$ cat src/rtl/sqrt_share_ctrl.sv
`default_nettype none
// ============================================================================
// sqrt_share_ctrl : round-robin sequencer sharing one iterative sqrt unit
//                   between NUM_REQ requesters, with tagged results and watchdog.
// Revision        : 1.0
// ============================================================================
module sqrt_share_ctrl #(
   parameter  int NUM_REQ = 4,
   parameter  int DIN_W   = 32,
   parameter  int DOUT_W  = 16,
   parameter  int TIMEOUT = 64,
   localparam int ID_W    = (NUM_REQ > 1) ? $clog2(NUM_REQ) : 1
) (
   input  logic                     clk,
   input  logic                     reset,
   input  logic [NUM_REQ-1:0]       req_valid,
   input  logic [NUM_REQ*DIN_W-1:0] req_data,
   output logic [NUM_REQ-1:0]       req_ready,
   output logic                     rsp_valid,
   input  logic                     rsp_ready,
   output logic [ID_W-1:0]          rsp_id,
   output logic [DOUT_W-1:0]        rsp_data,
   output logic                     rsp_err,
   output logic                     sq_enable,
   output logic [DIN_W-1:0]         sq_din,
   input  logic [DOUT_W-1:0]        sq_dout,
   input  logic                     sq_valid,
   output logic                     busy
);

   localparam logic [ID_W:0]   NUM_REQ_W  = (ID_W+1)'(NUM_REQ);
   localparam logic [ID_W-1:0] LAST_INIT  = ID_W'(NUM_REQ - 1);
   localparam logic [15:0]     TIMER_LAST = 16'(TIMEOUT - 1);

   typedef enum logic [1:0] {
      S_IDLE = 2'd0,
      S_WAIT = 2'd1,
      S_RESP = 2'd2,
      S_GAP  = 2'd3
   } state_t;

   state_t            state;
   state_t            next_state;
   logic [ID_W-1:0]   last;
   logic [ID_W-1:0]   grant_idx;
   logic              grant_found;
   logic [ID_W:0]     cand;
   logic [15:0]       timer;
   logic [DIN_W-1:0]  req_word [NUM_REQ];

   generate
      for (genvar i = 0; i < NUM_REQ; i++) begin : g_req
         assign req_word[i]  = req_data[i*DIN_W +: DIN_W];
         assign req_ready[i] = reset && (state == S_IDLE) && grant_found &&
                               (grant_idx == ID_W'(i));
      end
   endgenerate

   // Search upward from the slot after the last grant, wrapping once.
   always_comb begin
      grant_found = 1'b0;
      grant_idx   = '0;
      cand        = '0;
      for (int k = 1; k <= NUM_REQ; k++) begin
         cand = {1'b0, last} + (ID_W+1)'(k);
         if (cand >= NUM_REQ_W) begin
            cand = cand - NUM_REQ_W;
         end
         if (!grant_found && req_valid[cand[ID_W-1:0]]) begin
            grant_found = 1'b1;
            grant_idx   = cand[ID_W-1:0];
         end
      end
   end

   always_ff @(posedge clk or negedge reset) begin
      if (!reset) begin
         state <= S_IDLE;
      end else begin
         state <= next_state;
      end
   end

   always_comb begin
      next_state = state;
      sq_enable  = 1'b0;
      rsp_valid  = 1'b0;
      busy       = 1'b1;
      case (state)
         S_IDLE: begin
            busy = 1'b0;
            if (grant_found) begin
               next_state = S_WAIT;
            end
         end
         S_WAIT: begin
            sq_enable = 1'b1;
            if (sq_valid || (timer == TIMER_LAST)) begin
               next_state = S_RESP;
            end
         end
         S_RESP: begin
            sq_enable = 1'b1;
            rsp_valid = 1'b1;
            if (rsp_ready) begin
               next_state = S_GAP;
            end
         end
         S_GAP: begin
            // Enable low for this one cycle re-arms the sqrt unit.
            next_state = S_IDLE;
         end
         default: begin
            next_state = S_IDLE;
         end
      endcase
   end

   always_ff @(posedge clk or negedge reset) begin
      if (!reset) begin
         last     <= LAST_INIT;
         sq_din   <= '0;
         rsp_id   <= '0;
         rsp_data <= '0;
         rsp_err  <= 1'b0;
         timer    <= '0;
      end else begin
         case (state)
            S_IDLE: begin
               if (grant_found) begin
                  sq_din <= req_word[grant_idx];
                  rsp_id <= grant_idx;
                  last   <= grant_idx;
                  timer  <= '0;
               end
            end
            S_WAIT: begin
               timer <= timer + 16'd1;
               // A result arriving on the final watchdog cycle still wins.
               if (sq_valid) begin
                  rsp_data <= sq_dout;
                  rsp_err  <= 1'b0;
               end else if (timer == TIMER_LAST) begin
                  rsp_data <= '0;
                  rsp_err  <= 1'b1;
               end
            end
            default: begin
            end
         endcase
      end
   end

endmodule
`default_nettype wire

$ cat config.mk
export PLATFORM = asap7
export DESIGN_NAME = sqrt_share_ctrl
export DESIGN_NICKNAME = d
export VERILOG_FILES = /design/src/rtl/sqrt_share_ctrl.sv
export SDC_FILE = /design/constraint.sdc
export NUM_CORES = 1
export LEC_CHECK = 0
export BUFFER_PORTS_ARGS = -buffer_cell BUFx2_ASAP7_75t_R
export CORE_UTILIZATION = 52
export CORNER = WC
export CTS_BUF_LIST = BUFx8_ASAP7_75t_R
export CTS_CLUSTER_DIAMETER = 15
export DETAILED_ROUTE_END_ITERATION = 7
export GPL_TIMING_DRIVEN = 0
export HOLD_SLACK_MARGIN = 12.0
export PLACE_DENSITY = 0.82
export SLEW_MARGIN = 20
export SYNTH_ARGS = -nofsm -noshare
export SYNTH_HDL_FRONTEND = slang
export SYNTH_SLANG_ARGS = --single-unit
$ cat constraint.sdc
# times in ps, capacitances in fF
create_clock -name clk -period 605 [get_ports clk]
set_input_delay 60.5 -clock clk [delete_from_list [all_inputs] [get_ports clk]]
set_output_delay 60.5 -clock clk [all_outputs]
set_load 1 [all_outputs]
==> flow_results.xml, run 1 <==
<?xml version="1.0" encoding="UTF-8"?>
<metrics>
  <group name="die">
    <metric name="rows" unit="">41</metric>
    <metric name="boundaryPins" unit="">210</metric>
    <metric name="effective_utilization_at_floorplan" unit="">0.538</metric>
    <metric name="die-height" unit="µm">13.4</metric>
    <metric name="total_die_area" unit="µm²">179</metric>
    <metric name="fp.coreArea" unit="µm²">126</metric>
    <metric name="die_x" unit="µm">13.4</metric>
  </group>
  <group name="synthesis">
    <metric name="synth_simple_gate_area_frac" unit="">0.131</metric>
    <metric name="yosys.area_share.xor_xnor" unit="">0.00238</metric>
    <metric name="synth_area_leader_cell" unit="">DFFASRHQNx1_ASAP7_75t_R</metric>
    <metric name="synth.distinct_cells" unit="">30</metric>
    <metric name="synth_warnings" unit="">1</metric>
    <metric name="postSynthAreaPerCell" unit="µm²">0.132</metric>
    <metric name="mapped_area" unit="µm²">67.5</metric>
    <metric name="synthDominantCellAreaShare" unit="">0.399</metric>
    <metric name="synthAdderAreaFrac" unit="">0</metric>
    <metric name="dominantRegCellSynth" unit="">DFFASRHQNx1_ASAP7_75t_R</metric>
    <metric name="synth-seq-area-share" unit="">0.399</metric>
    <metric name="synthTopCellsByArea" unit="">DFFASRHQNx1_ASAP7_75t_R 40%, OA21x2_ASAP7_75t_R 8.8%, BUFx2_ASAP7_75t_R 6.2%</metric>
    <metric name="postSynth.asyncResetShare" unit="">1.00</metric>
    <metric name="synth-compound-area-share" unit="">0.345</metric>
    <metric name="yosys_register_bits" unit="">71</metric>
    <metric name="combinational_family_with_the_most_area_after_synthesis" unit="">compound AO/OA/AOI/OAI gates</metric>
    <metric name="post_synth_inst_count" unit="">510</metric>
  </group>
  <group name="pwr">
    <metric name="internal-power" unit="µW">438</metric>
    <metric name="power.clock.fraction" unit="">0.125</metric>
    <metric name="power_switching_share" unit="">0.378</metric>
    <metric name="power_frac_seq" unit="">0.278</metric>
    <metric name="combPwrFrac" unit="">0.597</metric>
    <metric name="power.density" unit="nW/µm²">7720</metric>
    <metric name="peakVddDrop" unit="µV">2720</metric>
    <metric name="cellLeakagePower" unit="nW">910</metric>
    <metric name="power.switching" unit="µW">267</metric>
  </group>
  <group name="route">
    <metric name="first_iter_violations" unit="">149</metric>
    <metric name="detail_route_m3_wl" unit="µm">858</metric>
    <metric name="via_count" unit="">6358</metric>
    <metric name="drt-vias-per-instance" unit="">7.14</metric>
    <metric name="route.detailed.wl_per_inst" unit="µm">2.12</metric>
    <metric name="drc_errors" unit="">0</metric>
    <metric name="drt-m2-wl" unit="µm">605</metric>
    <metric name="wirelength" unit="µm">1890</metric>
    <metric name="m4RoutedLength" unit="µm">275</metric>
    <metric name="final_antenna_net_count" unit="">0</metric>
    <metric name="drt-pass1-iter-count" unit="">4</metric>
  </group>
  <group name="global_routing">
    <metric name="overflow" unit="">0</metric>
    <metric name="grt.m3_usage" unit="">0.239</metric>
    <metric name="grt.busiest_layer" unit="">M2</metric>
    <metric name="grt.m4_usage" unit="">0.0502</metric>
    <metric name="maximum_number_of_pins_on_one_net_before_global_route_repair" unit="">33</metric>
    <metric name="vias_in_the_first_global_route" unit="">5935</metric>
    <metric name="grt_util_m2" unit="">0.278</metric>
    <metric name="grt_first_pass_wirelength" unit="µm">2900</metric>
    <metric name="globalRouteTotalUtil" unit="">0.127</metric>
  </group>
  <group name="timing">
    <metric name="clock_skew" unit="ps">4.94</metric>
    <metric name="fin_setup_tns" unit="ps">0</metric>
    <metric name="finalHoldViolations" unit="">0</metric>
    <metric name="rsz0062_at_grt" unit="">no</metric>
    <metric name="setup_slack" unit="ps">17.4</metric>
    <metric name="slew_headroom" unit="">0.495</metric>
    <metric name="slew_worst_pin" unit="ps">162</metric>
    <metric name="max_freq" unit="GHz">1.70</metric>
    <metric name="min_period" unit="ps">588</metric>
    <metric name="timing.final.setup_violations" unit="">0</metric>
    <metric name="final_worst_path_period_share" unit="">0.971</metric>
    <metric name="final-max-slew-violation-count" unit="">0</metric>
    <metric name="fin_worst_hold_slack" unit="ps">22.8</metric>
  </group>
  <group name="worst_setup_path">
    <metric name="timing.critical_path.arrival" unit="ps">527</metric>
    <metric name="worst_path_required" unit="ps">545</metric>
    <metric name="worstSetupEndpointType" unit="">primary output</metric>
    <metric name="crit_path_start_kind" unit="">flop</metric>
    <metric name="worstPathMaxFanout" unit="">10</metric>
    <metric name="path_class" unit="">reg -&gt; out</metric>
  </group>
  <group name="layout">
    <metric name="finish.net_count" unit="">957</metric>
    <metric name="layout_common_cells" unit="">264 x BUFx2_ASAP7_75t_R, 85 x INVx1_ASAP7_75t_R, 71 x DFFASRHQNx1_ASAP7_75t_R, 71 x TIEHIx1_ASAP7_75t_R, 58 x OA21x2_ASAP7_75t_R</metric>
    <metric name="layout-area-overhead-vs-synth" unit="%">35.6</metric>
    <metric name="num_antenna_cells" unit="">0</metric>
    <metric name="fillCellCount" unit="">695</metric>
    <metric name="layout-drive-gt1-share" unit="">0.491</metric>
    <metric name="utilization" unit="">0.729</metric>
    <metric name="fin_cells" unit="">891</metric>
    <metric name="most_common_library_cell_in_the_layout_ignoring_fill_and_taps" unit="">BUFx2_ASAP7_75t_R</metric>
  </group>
  <group name="placed_design">
    <metric name="hpwl_after_detailed_placement" unit="µm">1500</metric>
    <metric name="place_worst_setup_slack" unit="ps">42.6</metric>
    <metric name="place.detailed.instances" unit="">871</metric>
    <metric name="io_buffers" unit="">207</metric>
    <metric name="place.gp.congestion" unit="">0.601</metric>
  </group>
  <group name="cts">
    <metric name="cts_tree" unit="">done</metric>
    <metric name="cts-buffers-inserted" unit="">9</metric>
    <metric name="cts.htree.levels" unit="">3</metric>
    <metric name="clock_sink_count" unit="">71</metric>
    <metric name="clkSlewWorstSetupHoldPaths" unit="ps">24</metric>
    <metric name="cts-root-buf" unit="">BUFx8_ASAP7_75t_R</metric>
    <metric name="clk-insertion-delay-late" unit="ps">78</metric>
    <metric name="clk_path_buf_depth" unit="">2</metric>
  </group>
  <group name="hold_path">
    <metric name="holdCritPathClass" unit="">in -&gt; reg</metric>
  </group>
  <group name="outcome">
    <metric name="run_status" unit="">complete, no violations</metric>
  </group>
  <group name="flow_run">
    <metric name="timing.max_cap.violations" unit="">0</metric>
  </group>
</metrics>
-- cell families (layout without fill, tap and decap cells) --
logic type                count (synthesis)  count (layout)
buffers and inverters                   145             374
AOI/OAI and AO/OA                       197             197
xor gates and xnor gates                  1               1
other                                     1              71
DFF                                      71              71
and+or+nand+nor                          95              95
-- timing repair --
item	CTS	global route
setup buffers	1	2
setup endpoints to repair	2	2
gates resized for setup	6	1
hold buffers	1	1
endpoints found under the hold margin	14	1
-- flip-flops by register name, summed over array words and instances (netlist names) --
signal and flops:
timer 16, last 2, state 2, rsp_err 1, rsp_data 16, sq_din 32
rsp_id 2
-- metrics by stage --
step	instance area, µm²	total power [mW]
3_3_place_gp	88.0	0.602
4_1_cts	91.3	0.704
2_1_floorplan	70.6	0.504
3_5_place_dp	88.7	0.611
5_1_grt	91.5	0.733
6_report	91.5	0.706
-- worst paths after layout --
check | from | cells after the start | to | slack (ps)
max reg2reg | timer[1] | 6 | timer[12] | 44
min reg2reg | rsp_id[1] | 1 | rsp_id[1] | 83
max in group asynchronous | reset | 4 | last[0] | 463
min | rsp_ready | 2 | state[0] | 23
max | last[1] | 9 | req_ready[2] | 17
min in group asynchronous | reset | 3 | timer[1] | 36
-- power by group through the flow --
stage / combinational, mW / sequential [mW] / clock [mW]
CTS: 0.418 / 0.197 / 0.0889
floorplan: 0.308 / 0.196 / 0
finish: 0.421 / 0.196 / 0.0886
global placement: 0.404 / 0.199 / 0
detailed placement: 0.412 / 0.199 / 0
global route: 0.441 / 0.199 / 0.0928
-- per-layer routing --
layer / part of all wire / vias to the layer above
M5: 0.077 / 0
M7: 0 / -
M6: 0 / 0
M2: 0.32 / 3323
M4: 0.15 / 131
M3: 0.45 / 590
M1: - / 2314
-- cells in the mapped netlist (12+ instances only) --
master                   count
BUFx2_ASAP7_75t_R           57
OA211x2_ASAP7_75t_R         12
OA21x2_ASAP7_75t_R          58
AO32x1_ASAP7_75t_R          19
AO221x1_ASAP7_75t_R         24
AND3x1_ASAP7_75t_R          31
OR3x1_ASAP7_75t_R           18
AO21x1_ASAP7_75t_R          18
INVx1_ASAP7_75t_R           85
DFFASRHQNx1_ASAP7_75t_R     71
OA22x2_ASAP7_75t_R          23
NAND2x1_ASAP7_75t_R         16
OAI21x1_ASAP7_75t_R         23
-- final cells by class --
type | instances | area [µm²] | area share
clock buffer | 10 | 1.75 | 0.0191
clock inverter | 5 | 0.408 | 0.00446
tie | 71 | 3.11 | 0.0339
tap | 82 | 2.39 | 0.0261
multi-input combinational | 293 | 32.5 | 0.355
timing repair buffer | 214 | 16.1 | 0.176
buffer | 59 | 4.62 | 0.0505
inverter | 86 | 3.78 | 0.0412
sequential | 71 | 26.9 | 0.294
-- worst max-delay path, stage by stage, from the launching register on --
cell	delay [ps]
DFFASRHQNx1_ASAP7_75t_R	81
BUFx3_ASAP7_75t_R	41
INVx2_ASAP7_75t_R	26
OA211x2_ASAP7_75t_R	61
OR4x1_ASAP7_75t_R	57
BUFx3_ASAP7_75t_R	43
NOR3x2_ASAP7_75t_R	32
BUFx6f_ASAP7_75t_R	40
AND3x1_ASAP7_75t_R	37
BUFx2_ASAP7_75t_R	28
Note: power is estimated with default switching activity, not from simulation.
==> inputs of run 2 (changes only) <==
Settings changed: ABC_AREA set to 1, CORE_UTILIZATION 52 to 54.
==> flow_results.xml, run 2 <==
<?xml version="1.0" encoding="UTF-8"?>
<metrics>
  <group name="synthesis">
    <metric name="synthDominantCellAreaShare" unit="">0.316</metric>
    <metric name="post-synth-top-count-cell" unit="">AOI21x1_ASAP7_75t_R</metric>
    <metric name="combinational_family_with_the_most_area_after_synthesis" unit="">simple AND/OR/NAND/NOR gates</metric>
    <metric name="yosys.area_share.xor_xnor" unit="">0.00754</metric>
    <metric name="post_synth_inst_count" unit="">667</metric>
    <metric name="synth_area_leader_cell" unit="">DFFASRHQNx1_ASAP7_75t_R</metric>
    <metric name="ranking_of_synthesized_cells_by_instance_count" unit="">106 x AOI21x1_ASAP7_75t_R, 99 x INVx1_ASAP7_75t_R, 90 x NOR2x1_ASAP7_75t_R, 71 x DFFASRHQNx1_ASAP7_75t_R, 63 x OAI21x1_ASAP7_75t_R</metric>
    <metric name="synth-compound-area-share" unit="">0.274</metric>
    <metric name="synth_warnings" unit="">1</metric>
    <metric name="synthTopCellsByArea" unit="">DFFASRHQNx1_ASAP7_75t_R 32%, AOI21x1_ASAP7_75t_R 15%, NAND3x1_ASAP7_75t_R 10%</metric>
    <metric name="dominantRegCellSynth" unit="">DFFASRHQNx1_ASAP7_75t_R</metric>
    <metric name="postSynthAreaPerCell" unit="µm²">0.128</metric>
    <metric name="mapped_area" unit="µm²">85.0</metric>
    <metric name="synthAdderAreaFrac" unit="">0</metric>
    <metric name="synth.distinct_cells" unit="">31</metric>
    <metric name="synth_simple_gate_area_frac" unit="">0.300</metric>
    <metric name="synth-seq-area-share" unit="">0.316</metric>
    <metric name="postSynth.asyncResetShare" unit="">1.00</metric>
    <metric name="yosys_register_bits" unit="">71</metric>
  </group>
  <group name="global_routing">
    <metric name="grt.m3_usage" unit="">0.239</metric>
    <metric name="maximum_number_of_pins_on_one_net_before_global_route_repair" unit="">28</metric>
    <metric name="globalRouteTotalUtil" unit="">0.125</metric>
    <metric name="grt_util_m2" unit="">0.261</metric>
    <metric name="overflow" unit="">0</metric>
    <metric name="grt.m4_usage" unit="">0.0734</metric>
    <metric name="vias_in_the_first_global_route" unit="">6863</metric>
    <metric name="grt_first_pass_wirelength" unit="µm">3370</metric>
    <metric name="grt.busiest_layer" unit="">M2</metric>
  </group>
  <group name="cts">
    <metric name="clk-insertion-delay-late" unit="ps">78</metric>
    <metric name="clk_path_buf_depth" unit="">2</metric>
    <metric name="clock_sink_count" unit="">71</metric>
    <metric name="clkSlewWorstSetupHoldPaths" unit="ps">23</metric>
    <metric name="cts.htree.levels" unit="">3</metric>
    <metric name="cts-root-buf" unit="">BUFx8_ASAP7_75t_R</metric>
    <metric name="cts_tree" unit="">done</metric>
    <metric name="cts-buffers-inserted" unit="">9</metric>
  </group>
  <group name="pwr">
    <metric name="power.switching" unit="µW">615</metric>
    <metric name="power.density" unit="nW/µm²">10600</metric>
    <metric name="power.clock.fraction" unit="">0.069</metric>
    <metric name="cellLeakagePower" unit="nW">1050</metric>
    <metric name="fin_total_pwr" unit="mW">1.18</metric>
    <metric name="power_switching_share" unit="">0.520</metric>
    <metric name="combPwrFrac" unit="">0.769</metric>
    <metric name="internal-power" unit="µW">566</metric>
    <metric name="peakVddDrop" unit="µV">3190</metric>
    <metric name="power_frac_seq" unit="">0.161</metric>
  </group>
  <group name="worst_setup_path">
    <metric name="worstPathMaxFanout" unit="">5</metric>
    <metric name="crit_path_start_kind" unit="">flop</metric>
    <metric name="reg2reg_depth" unit="">13</metric>
    <metric name="worst_path_required" unit="ps">545</metric>
    <metric name="r2r_slack" unit="ps">13</metric>
    <metric name="worstReg2RegEnd" unit="">sq_din[24]</metric>
    <metric name="worstSetupEndpointType" unit="">primary output</metric>
    <metric name="path_class" unit="">reg -&gt; out</metric>
    <metric name="timing.critical_path.arrival" unit="ps">551</metric>
    <metric name="regToRegStartpoint" unit="">last[0]</metric>
  </group>
  <group name="route">
    <metric name="route.detailed.wl_per_inst" unit="µm">1.96</metric>
    <metric name="first_iter_violations" unit="">157</metric>
    <metric name="wirelength" unit="µm">2110</metric>
    <metric name="via_count" unit="">6972</metric>
    <metric name="drc_errors" unit="">0</metric>
    <metric name="drt-vias-per-instance" unit="">6.49</metric>
    <metric name="final_antenna_net_count" unit="">0</metric>
    <metric name="drt-pass1-iter-count" unit="">4</metric>
  </group>
  <group name="placed_design">
    <metric name="hpwl_after_detailed_placement" unit="µm">1680</metric>
    <metric name="place.gp.congestion" unit="">0.584</metric>
    <metric name="io_buffers" unit="">208</metric>
  </group>
  <group name="layout">
    <metric name="final-seq-area" unit="µm²">26.9</metric>
    <metric name="utilization" unit="">0.721</metric>
    <metric name="num_antenna_cells" unit="">0</metric>
    <metric name="fillCellCount" unit="">875</metric>
    <metric name="largest_register_ff_count" unit="">32</metric>
    <metric name="multiInputGateArea" unit="µm²">50.1</metric>
    <metric name="layout-drive-gt1-share" unit="">0.328</metric>
    <metric name="finish.net_count" unit="">1131</metric>
    <metric name="regMostFlops" unit="">sq_din</metric>
    <metric name="most_common_library_cell_in_the_layout_ignoring_fill_and_taps" unit="">BUFx2_ASAP7_75t_R</metric>
    <metric name="largest_regs" unit="">sq_din x32, rsp_data x16, timer x16</metric>
    <metric name="layout-area-overhead-vs-synth" unit="%">31.4</metric>
    <metric name="layout_common_cells" unit="">244 x BUFx2_ASAP7_75t_R, 106 x AOI21x1_ASAP7_75t_R, 100 x INVx1_ASAP7_75t_R, 87 x NOR2x1_ASAP7_75t_R</metric>
  </group>
  <group name="die">
    <metric name="die-height" unit="µm">14.5</metric>
    <metric name="effective_utilization_at_floorplan" unit="">0.549</metric>
    <metric name="boundaryPins" unit="">210</metric>
    <metric name="die_x" unit="µm">14.5</metric>
    <metric name="fp.coreArea" unit="µm²">155</metric>
    <metric name="total_die_area" unit="µm²">212</metric>
    <metric name="rows" unit="">46</metric>
  </group>
  <group name="hold_path">
    <metric name="min_path_cells" unit="">3</metric>
    <metric name="holdCritPathClass" unit="">in -&gt; reg</metric>
    <metric name="worstHoldStart" unit="">rsp_ready</metric>
    <metric name="min_to" unit="">state[0]</metric>
  </group>
  <group name="timing">
    <metric name="slew_headroom" unit="">0.480</metric>
    <metric name="max_freq" unit="GHz">1.64</metric>
    <metric name="final-max-slew-violation-count" unit="">0</metric>
    <metric name="rsz0062_at_grt" unit="">yes</metric>
    <metric name="final_worst_path_period_share" unit="">1.01</metric>
    <metric name="slew_worst_pin" unit="ps">166</metric>
    <metric name="setup_slack" unit="ps">-6.51</metric>
    <metric name="clock_skew" unit="ps">4.76</metric>
    <metric name="timing.final.setup_violations" unit="">3</metric>
    <metric name="min_period" unit="ps">612</metric>
    <metric name="finalHoldViolations" unit="">0</metric>
  </group>
  <group name="outcome">
    <metric name="run_status" unit="">complete, but fails checks</metric>
    <metric name="violations" unit="">negative setup slack</metric>
  </group>
  <group name="flow_run">
    <metric name="timing.max_cap.violations" unit="">0</metric>
  </group>
</metrics>
run 2: cell types whose count changed after synthesis, sizes merged, moves of 12 or more:
cell / previous run / this run
AO32: 19 / 6
INV: 86 / 101
NOR2: 4 / 91
NAND2: 16 / 38
OA211: 12 / 0
OA22: 23 / 0
OA21: 58 / 2
NAND3: 1 / 55
OR3: 18 / 6
AO221: 24 / 0
OAI21: 23 / 63
AOI21: 6 / 106
run 2: metrics by stage:
step	TNS [ps]	worst slack, ps	cell area, µm²	instances	hold WS [ps]
4_1_cts	-5.77	-3.87	111	1075	13.4
5_1_grt	-111	-28.3	112	1075	12.7
3_3_place_gp	-71.5	-30.6	106	1037	82.7
2_1_floorplan	0	44.0	88.1	737	17.7
3_5_place_dp	-80.1	-28.0	107	1039	83.4
6_report	-13.3	-6.51	112	1075	15.9
run 2: worst max-delay path by stage:
stage | start | to | cells past startpoint | slack (ps)
after floorplan | last[0] | req_ready[0] | 12 | 44
after global placement | last[0] | req_ready[0] | 12 | -31
after detailed placement | last[0] | req_ready[0] | 12 | -28
after CTS | last[0] | req_ready[0] | 13 | -4
after global routing | last[0] | req_ready[0] | 13 | -28
final | last[0] | req_ready[1] | 11 | -7
run 2: layout make-up:
class	count	area share
well taps	92	0.0240
inverters	101	0.0406
repair buffers	231	0.156
multi-input cells	443	0.448
flip-flops and latches	71	0.241
clock inverters	6	0.00339
clock buffers	9	0.0141
plain buffers	51	0.0446
tie cells	71	0.0278
run 2: layer usage:
metal  wire length, µm  vias up
M1                   -     2726
M2                 676     3648
M3                 987      485
M4                 322      113
M5                 122        0
M6                   0        0
M7                   0        -
run 2: logic make-up (layout without fill, tap and decap cells):
group,count (synthesis),count (layout)
and+or+nand+nor,233,233
AOI/OAI and AO/OA,206,206
buffers and inverters,152,398
DFF,71,71
xor gates and xnor gates,4,4
other,1,71
run 2: critical path: stages (launching register included):
cell and delay (ps):
DFFASRHQNx1_ASAP7_75t_R 94, BUFx6f_ASAP7_75t_R 40, BUFx4f_ASAP7_75t_R 30, XOR2x2_ASAP7_75t_R 55
OAI21x1_ASAP7_75t_R 25, NAND2x2_ASAP7_75t_R 40, AOI21x1_ASAP7_75t_R 29, NAND2x2_ASAP7_75t_R 30
NAND2x2_ASAP7_75t_R 28, INVx2_ASAP7_75t_R 24, AND4x1_ASAP7_75t_R 45, BUFx3_ASAP7_75t_R 30
run 2: repair_timing:
item,CTS,global route
pin swaps,17,2
endpoints found under the setup margin,10,35
hold endpoints to repair,22,0
resized for setup,27,26
setup buffers,20,0
hold buffers,1,0
run 2: power by group through the flow:
stage	sequential [mW]	clock, mW	combinational, mW
after floorplan	0.191	0	0.687
after global placement	0.193	0	0.831
after detailed placement	0.193	0	0.841
after CTS	0.191	0.0826	0.897
after global routing	0.193	0.0866	0.955
final	0.191	0.0821	0.910
==> inputs of run 3 (changes only) <==
--- a/config.mk
+++ b/config.mk
@@ -9,3 +9,4 @@
 export BUFFER_PORTS_ARGS = -buffer_cell BUFx2_ASAP7_75t_R
-export CORE_UTILIZATION = 54
+export CORE_ASPECT_RATIO = 0.6
+export CORE_UTILIZATION = 35
 export CORNER = WC
@@ -16,3 +17,3 @@
 export HOLD_SLACK_MARGIN = 12.0
-export PLACE_DENSITY = 0.82
+export PLACE_DENSITY = 0.57
 export SLEW_MARGIN = 20
--- a/constraint.sdc
+++ b/constraint.sdc
@@ -4,2 +4,2 @@
 set_output_delay 60.5 -clock clk [all_outputs]
-set_load 1 [all_outputs]
+set_load 0.5 [all_outputs]
==> flow_results.xml, run 3 (synthesized netlist as in run 2, its figures left out) <==
<?xml version="1.0" encoding="UTF-8"?>
<metrics>
  <group name="layout">
    <metric name="finish.net_count" unit="">1142</metric>
    <metric name="layout-area-overhead-vs-synth" unit="%">33.0</metric>
    <metric name="final-seq-area" unit="µm²">26.9</metric>
    <metric name="multiInputGateArea" unit="µm²">50.3</metric>
    <metric name="layout-drive-gt1-share" unit="">0.341</metric>
    <metric name="fillCellCount" unit="">1334</metric>
    <metric name="regMostFlops" unit="">sq_din</metric>
    <metric name="layout_common_cells" unit="">252 x BUFx2_ASAP7_75t_R, 106 x AOI21x1_ASAP7_75t_R, 98 x INVx1_ASAP7_75t_R, 86 x NOR2x1_ASAP7_75t_R</metric>
    <metric name="num_antenna_cells" unit="">0</metric>
    <metric name="largest_register_ff_count" unit="">32</metric>
    <metric name="most_common_library_cell_in_the_layout_ignoring_fill_and_taps" unit="">BUFx2_ASAP7_75t_R</metric>
    <metric name="largest_regs" unit="">sq_din x32, rsp_data x16, timer x16</metric>
  </group>
  <group name="hold_path">
    <metric name="holdCritPathClass" unit="">in -&gt; async</metric>
  </group>
  <group name="worst_setup_path">
    <metric name="worstPathCellList" unit="">BUFx6f -&gt; BUFx12f -&gt; NAND2x2 -&gt; NAND2x1 -&gt; NOR2x1 -&gt; NOR2x1 -&gt; NAND2x1 -&gt; NAND2x2 -&gt; NAND2x2 -&gt; INVx2 -&gt; NOR2x2 -&gt; AND3x1 -&gt; BUFx3</metric>
    <metric name="crit_path_start_kind" unit="">flop</metric>
    <metric name="r2r_slack" unit="ps">0.2</metric>
    <metric name="worstReg2RegEnd" unit="">sq_din[9]</metric>
    <metric name="reg2reg_depth" unit="">13</metric>
    <metric name="worstSetupEndpointType" unit="">primary output</metric>
    <metric name="worstPathMaxFanout" unit="">6</metric>
    <metric name="critical_path.slowest_cell" unit="">DFFASRHQNx1_ASAP7_75t_R</metric>
    <metric name="path_class" unit="">reg -&gt; out</metric>
    <metric name="timing.critical_path.arrival" unit="ps">550</metric>
    <metric name="critical-path-top-cell-by-count" unit="">NAND2x2_ASAP7_75t_R</metric>
    <metric name="regToRegStartpoint" unit="">last[0]</metric>
    <metric name="worst_path_required" unit="ps">545</metric>
    <metric name="critical-path-max-stage-delay" unit="ps">93</metric>
  </group>
  <group name="global_routing">
    <metric name="grt_util_m2" unit="">0.253</metric>
    <metric name="grt.m4_usage" unit="">0.0337</metric>
    <metric name="grt_first_pass_wirelength" unit="µm">3620</metric>
    <metric name="overflow" unit="">0</metric>
    <metric name="grt.busiest_layer" unit="">M2</metric>
    <metric name="vias_in_the_first_global_route" unit="">6720</metric>
    <metric name="maximum_number_of_pins_on_one_net_before_global_route_repair" unit="">23</metric>
    <metric name="grt.m3_usage" unit="">0.148</metric>
    <metric name="globalRouteTotalUtil" unit="">0.0954</metric>
  </group>
  <group name="route">
    <metric name="via_count" unit="">7397</metric>
    <metric name="drt-pass1-iter-count" unit="">4</metric>
    <metric name="drc_errors" unit="">0</metric>
    <metric name="final_antenna_net_count" unit="">0</metric>
    <metric name="route.detailed.wl_per_inst" unit="µm">2.26</metric>
    <metric name="first_iter_violations" unit="">128</metric>
    <metric name="wirelength" unit="µm">2450</metric>
    <metric name="drt-vias-per-instance" unit="">6.83</metric>
  </group>
  <group name="placed_design">
    <metric name="place.gp.congestion" unit="">0.585</metric>
    <metric name="io_buffers" unit="">208</metric>
    <metric name="hpwl_after_detailed_placement" unit="µm">1970</metric>
  </group>
  <group name="timing">
    <metric name="final-max-slew-violation-count" unit="">0</metric>
    <metric name="rsz0062_at_grt" unit="">yes</metric>
    <metric name="slew_worst_pin" unit="ps">176</metric>
    <metric name="min_period" unit="ps">610</metric>
    <metric name="final_worst_path_period_share" unit="">1.01</metric>
    <metric name="timing.final.setup_violations" unit="">2</metric>
    <metric name="max_freq" unit="GHz">1.64</metric>
    <metric name="finalHoldViolations" unit="">0</metric>
    <metric name="setup_slack" unit="ps">-5.13</metric>
    <metric name="slew_headroom" unit="">0.451</metric>
    <metric name="fin_setup_tns" unit="ps">-7.60</metric>
    <metric name="clock_skew" unit="ps">5.22</metric>
  </group>
  <group name="cts">
    <metric name="clk_path_buf_depth" unit="">2</metric>
    <metric name="cts-root-buf" unit="">BUFx8_ASAP7_75t_R</metric>
    <metric name="clock_sink_count" unit="">71</metric>
    <metric name="cts-buffers-inserted" unit="">9</metric>
    <metric name="cts.htree.levels" unit="">3</metric>
    <metric name="clkSlewWorstSetupHoldPaths" unit="ps">26</metric>
    <metric name="cts_tree" unit="">done</metric>
    <metric name="clk-insertion-delay-late" unit="ps">79</metric>
  </group>
  <group name="outcome">
    <metric name="run_status" unit="">complete, but fails checks</metric>
    <metric name="violations" unit="">negative setup slack</metric>
  </group>
  <group name="pwr">
    <metric name="cellLeakagePower" unit="nW">1080</metric>
    <metric name="fin_total_pwr" unit="mW">1.21</metric>
    <metric name="peakVddDrop" unit="µV">5010</metric>
    <metric name="power.density" unit="nW/µm²">10700</metric>
  </group>
  <group name="die">
    <metric name="fp.coreArea" unit="µm²">239</metric>
    <metric name="rows" unit="">44</metric>
    <metric name="total_die_area" unit="µm²">311</metric>
    <metric name="effective_utilization_at_floorplan" unit="">0.356</metric>
    <metric name="die_x" unit="µm">22.1</metric>
    <metric name="boundaryPins" unit="">210</metric>
    <metric name="die-height" unit="µm">14.1</metric>
  </group>
  <group name="flow_run">
    <metric name="timing.max_cap.violations" unit="">0</metric>
  </group>
</metrics>
## run 3: changes by cell type in the layout (fill, tap and decap cells not counted), moves of 2 or more
cell | previous run | this run
NAND2x2_ASAP7_75t_R | 5 | 7
INVx3_ASAP7_75t_R | 0 | 2
INVx1_ASAP7_75t_R | 100 | 98
BUFx4f_ASAP7_75t_R | 3 | 6
BUFx2_ASAP7_75t_R | 244 | 252
NAND2x1_ASAP7_75t_R | 33 | 31
## run 3: how the worst max path moves through the flow
stage                 start      endpoint  slack [ps]
global placement    last[0]  req_ready[0]         -39
global route        last[0]  req_ready[0]         -25
finish              last[0]  req_ready[0]          -5
detailed placement  last[0]  req_ready[0]         -41
CTS                 last[0]  req_ready[0]         -11
floorplan           last[0]  req_ready[0]          48
## run 3: critical path, delay by kind of cell, from the launching register on
kind,cells,cell delay [ps]
buffers and inverters,4,120
DFF,1,93
and+or+nand+nor,9,255
## run 3: cell type report
| cell class | count | share of cell area |
|---|---|---|
| Tap cell | 88 | 0.0227 |
| Sequential cell | 71 | 0.238 |
| Clock inverter | 7 | 0.00529 |
| Buffer | 51 | 0.0440 |
| Inverter | 101 | 0.0401 |
| Clock buffer | 9 | 0.0139 |
| Multi-Input combinational cell | 443 | 0.445 |
| Tie cell | 71 | 0.0275 |
| Timing Repair Buffer | 242 | 0.164 |
## run 3: power breakdown
group | leakage [nW] | internal [mW] | switching (mW) | total, mW
registers | 165 | 0.174 | 0.0157 | 0.190
logic | 874 | 0.359 | 0.571 | 0.931
clock network | 39.2 | 0.0441 | 0.0456 | 0.0897
total | 1080 | 0.577 | 0.632 | 1.21
## run 3: metrics by stage
stage	setup WS, ps	instance area [µm²]	instances	hold slack (ps)	utilization
floorplan	48.1	88.1	737	17.7	-
global placement	-38.9	106	1033	81.2	0.443
detailed placement	-41.0	107	1036	82.0	0.447
CTS	-11.5	112	1076	12.2	0.469
global route	-24.6	113	1083	12.0	0.474
finish	-5.13	113	1083	12.5	0.474
## run 3: timing repair
item	in CTS	in global routing
setup buffers	20	6
setup endpoints to repair	39	36
hold buffers	4	1
resized for setup	31	28
endpoints found under the hold margin	20	1
cloned	0	0
pin swaps	16	14
## run 3: metal layers
layer,part of all wire,up-vias,routed length (µm)
M7,0,-,0
M6,0,0,0
M5,0.070,2,171
M4,0.10,165,257
M3,0.38,490,927
M2,0.45,3991,1090
M1,-,2749,-
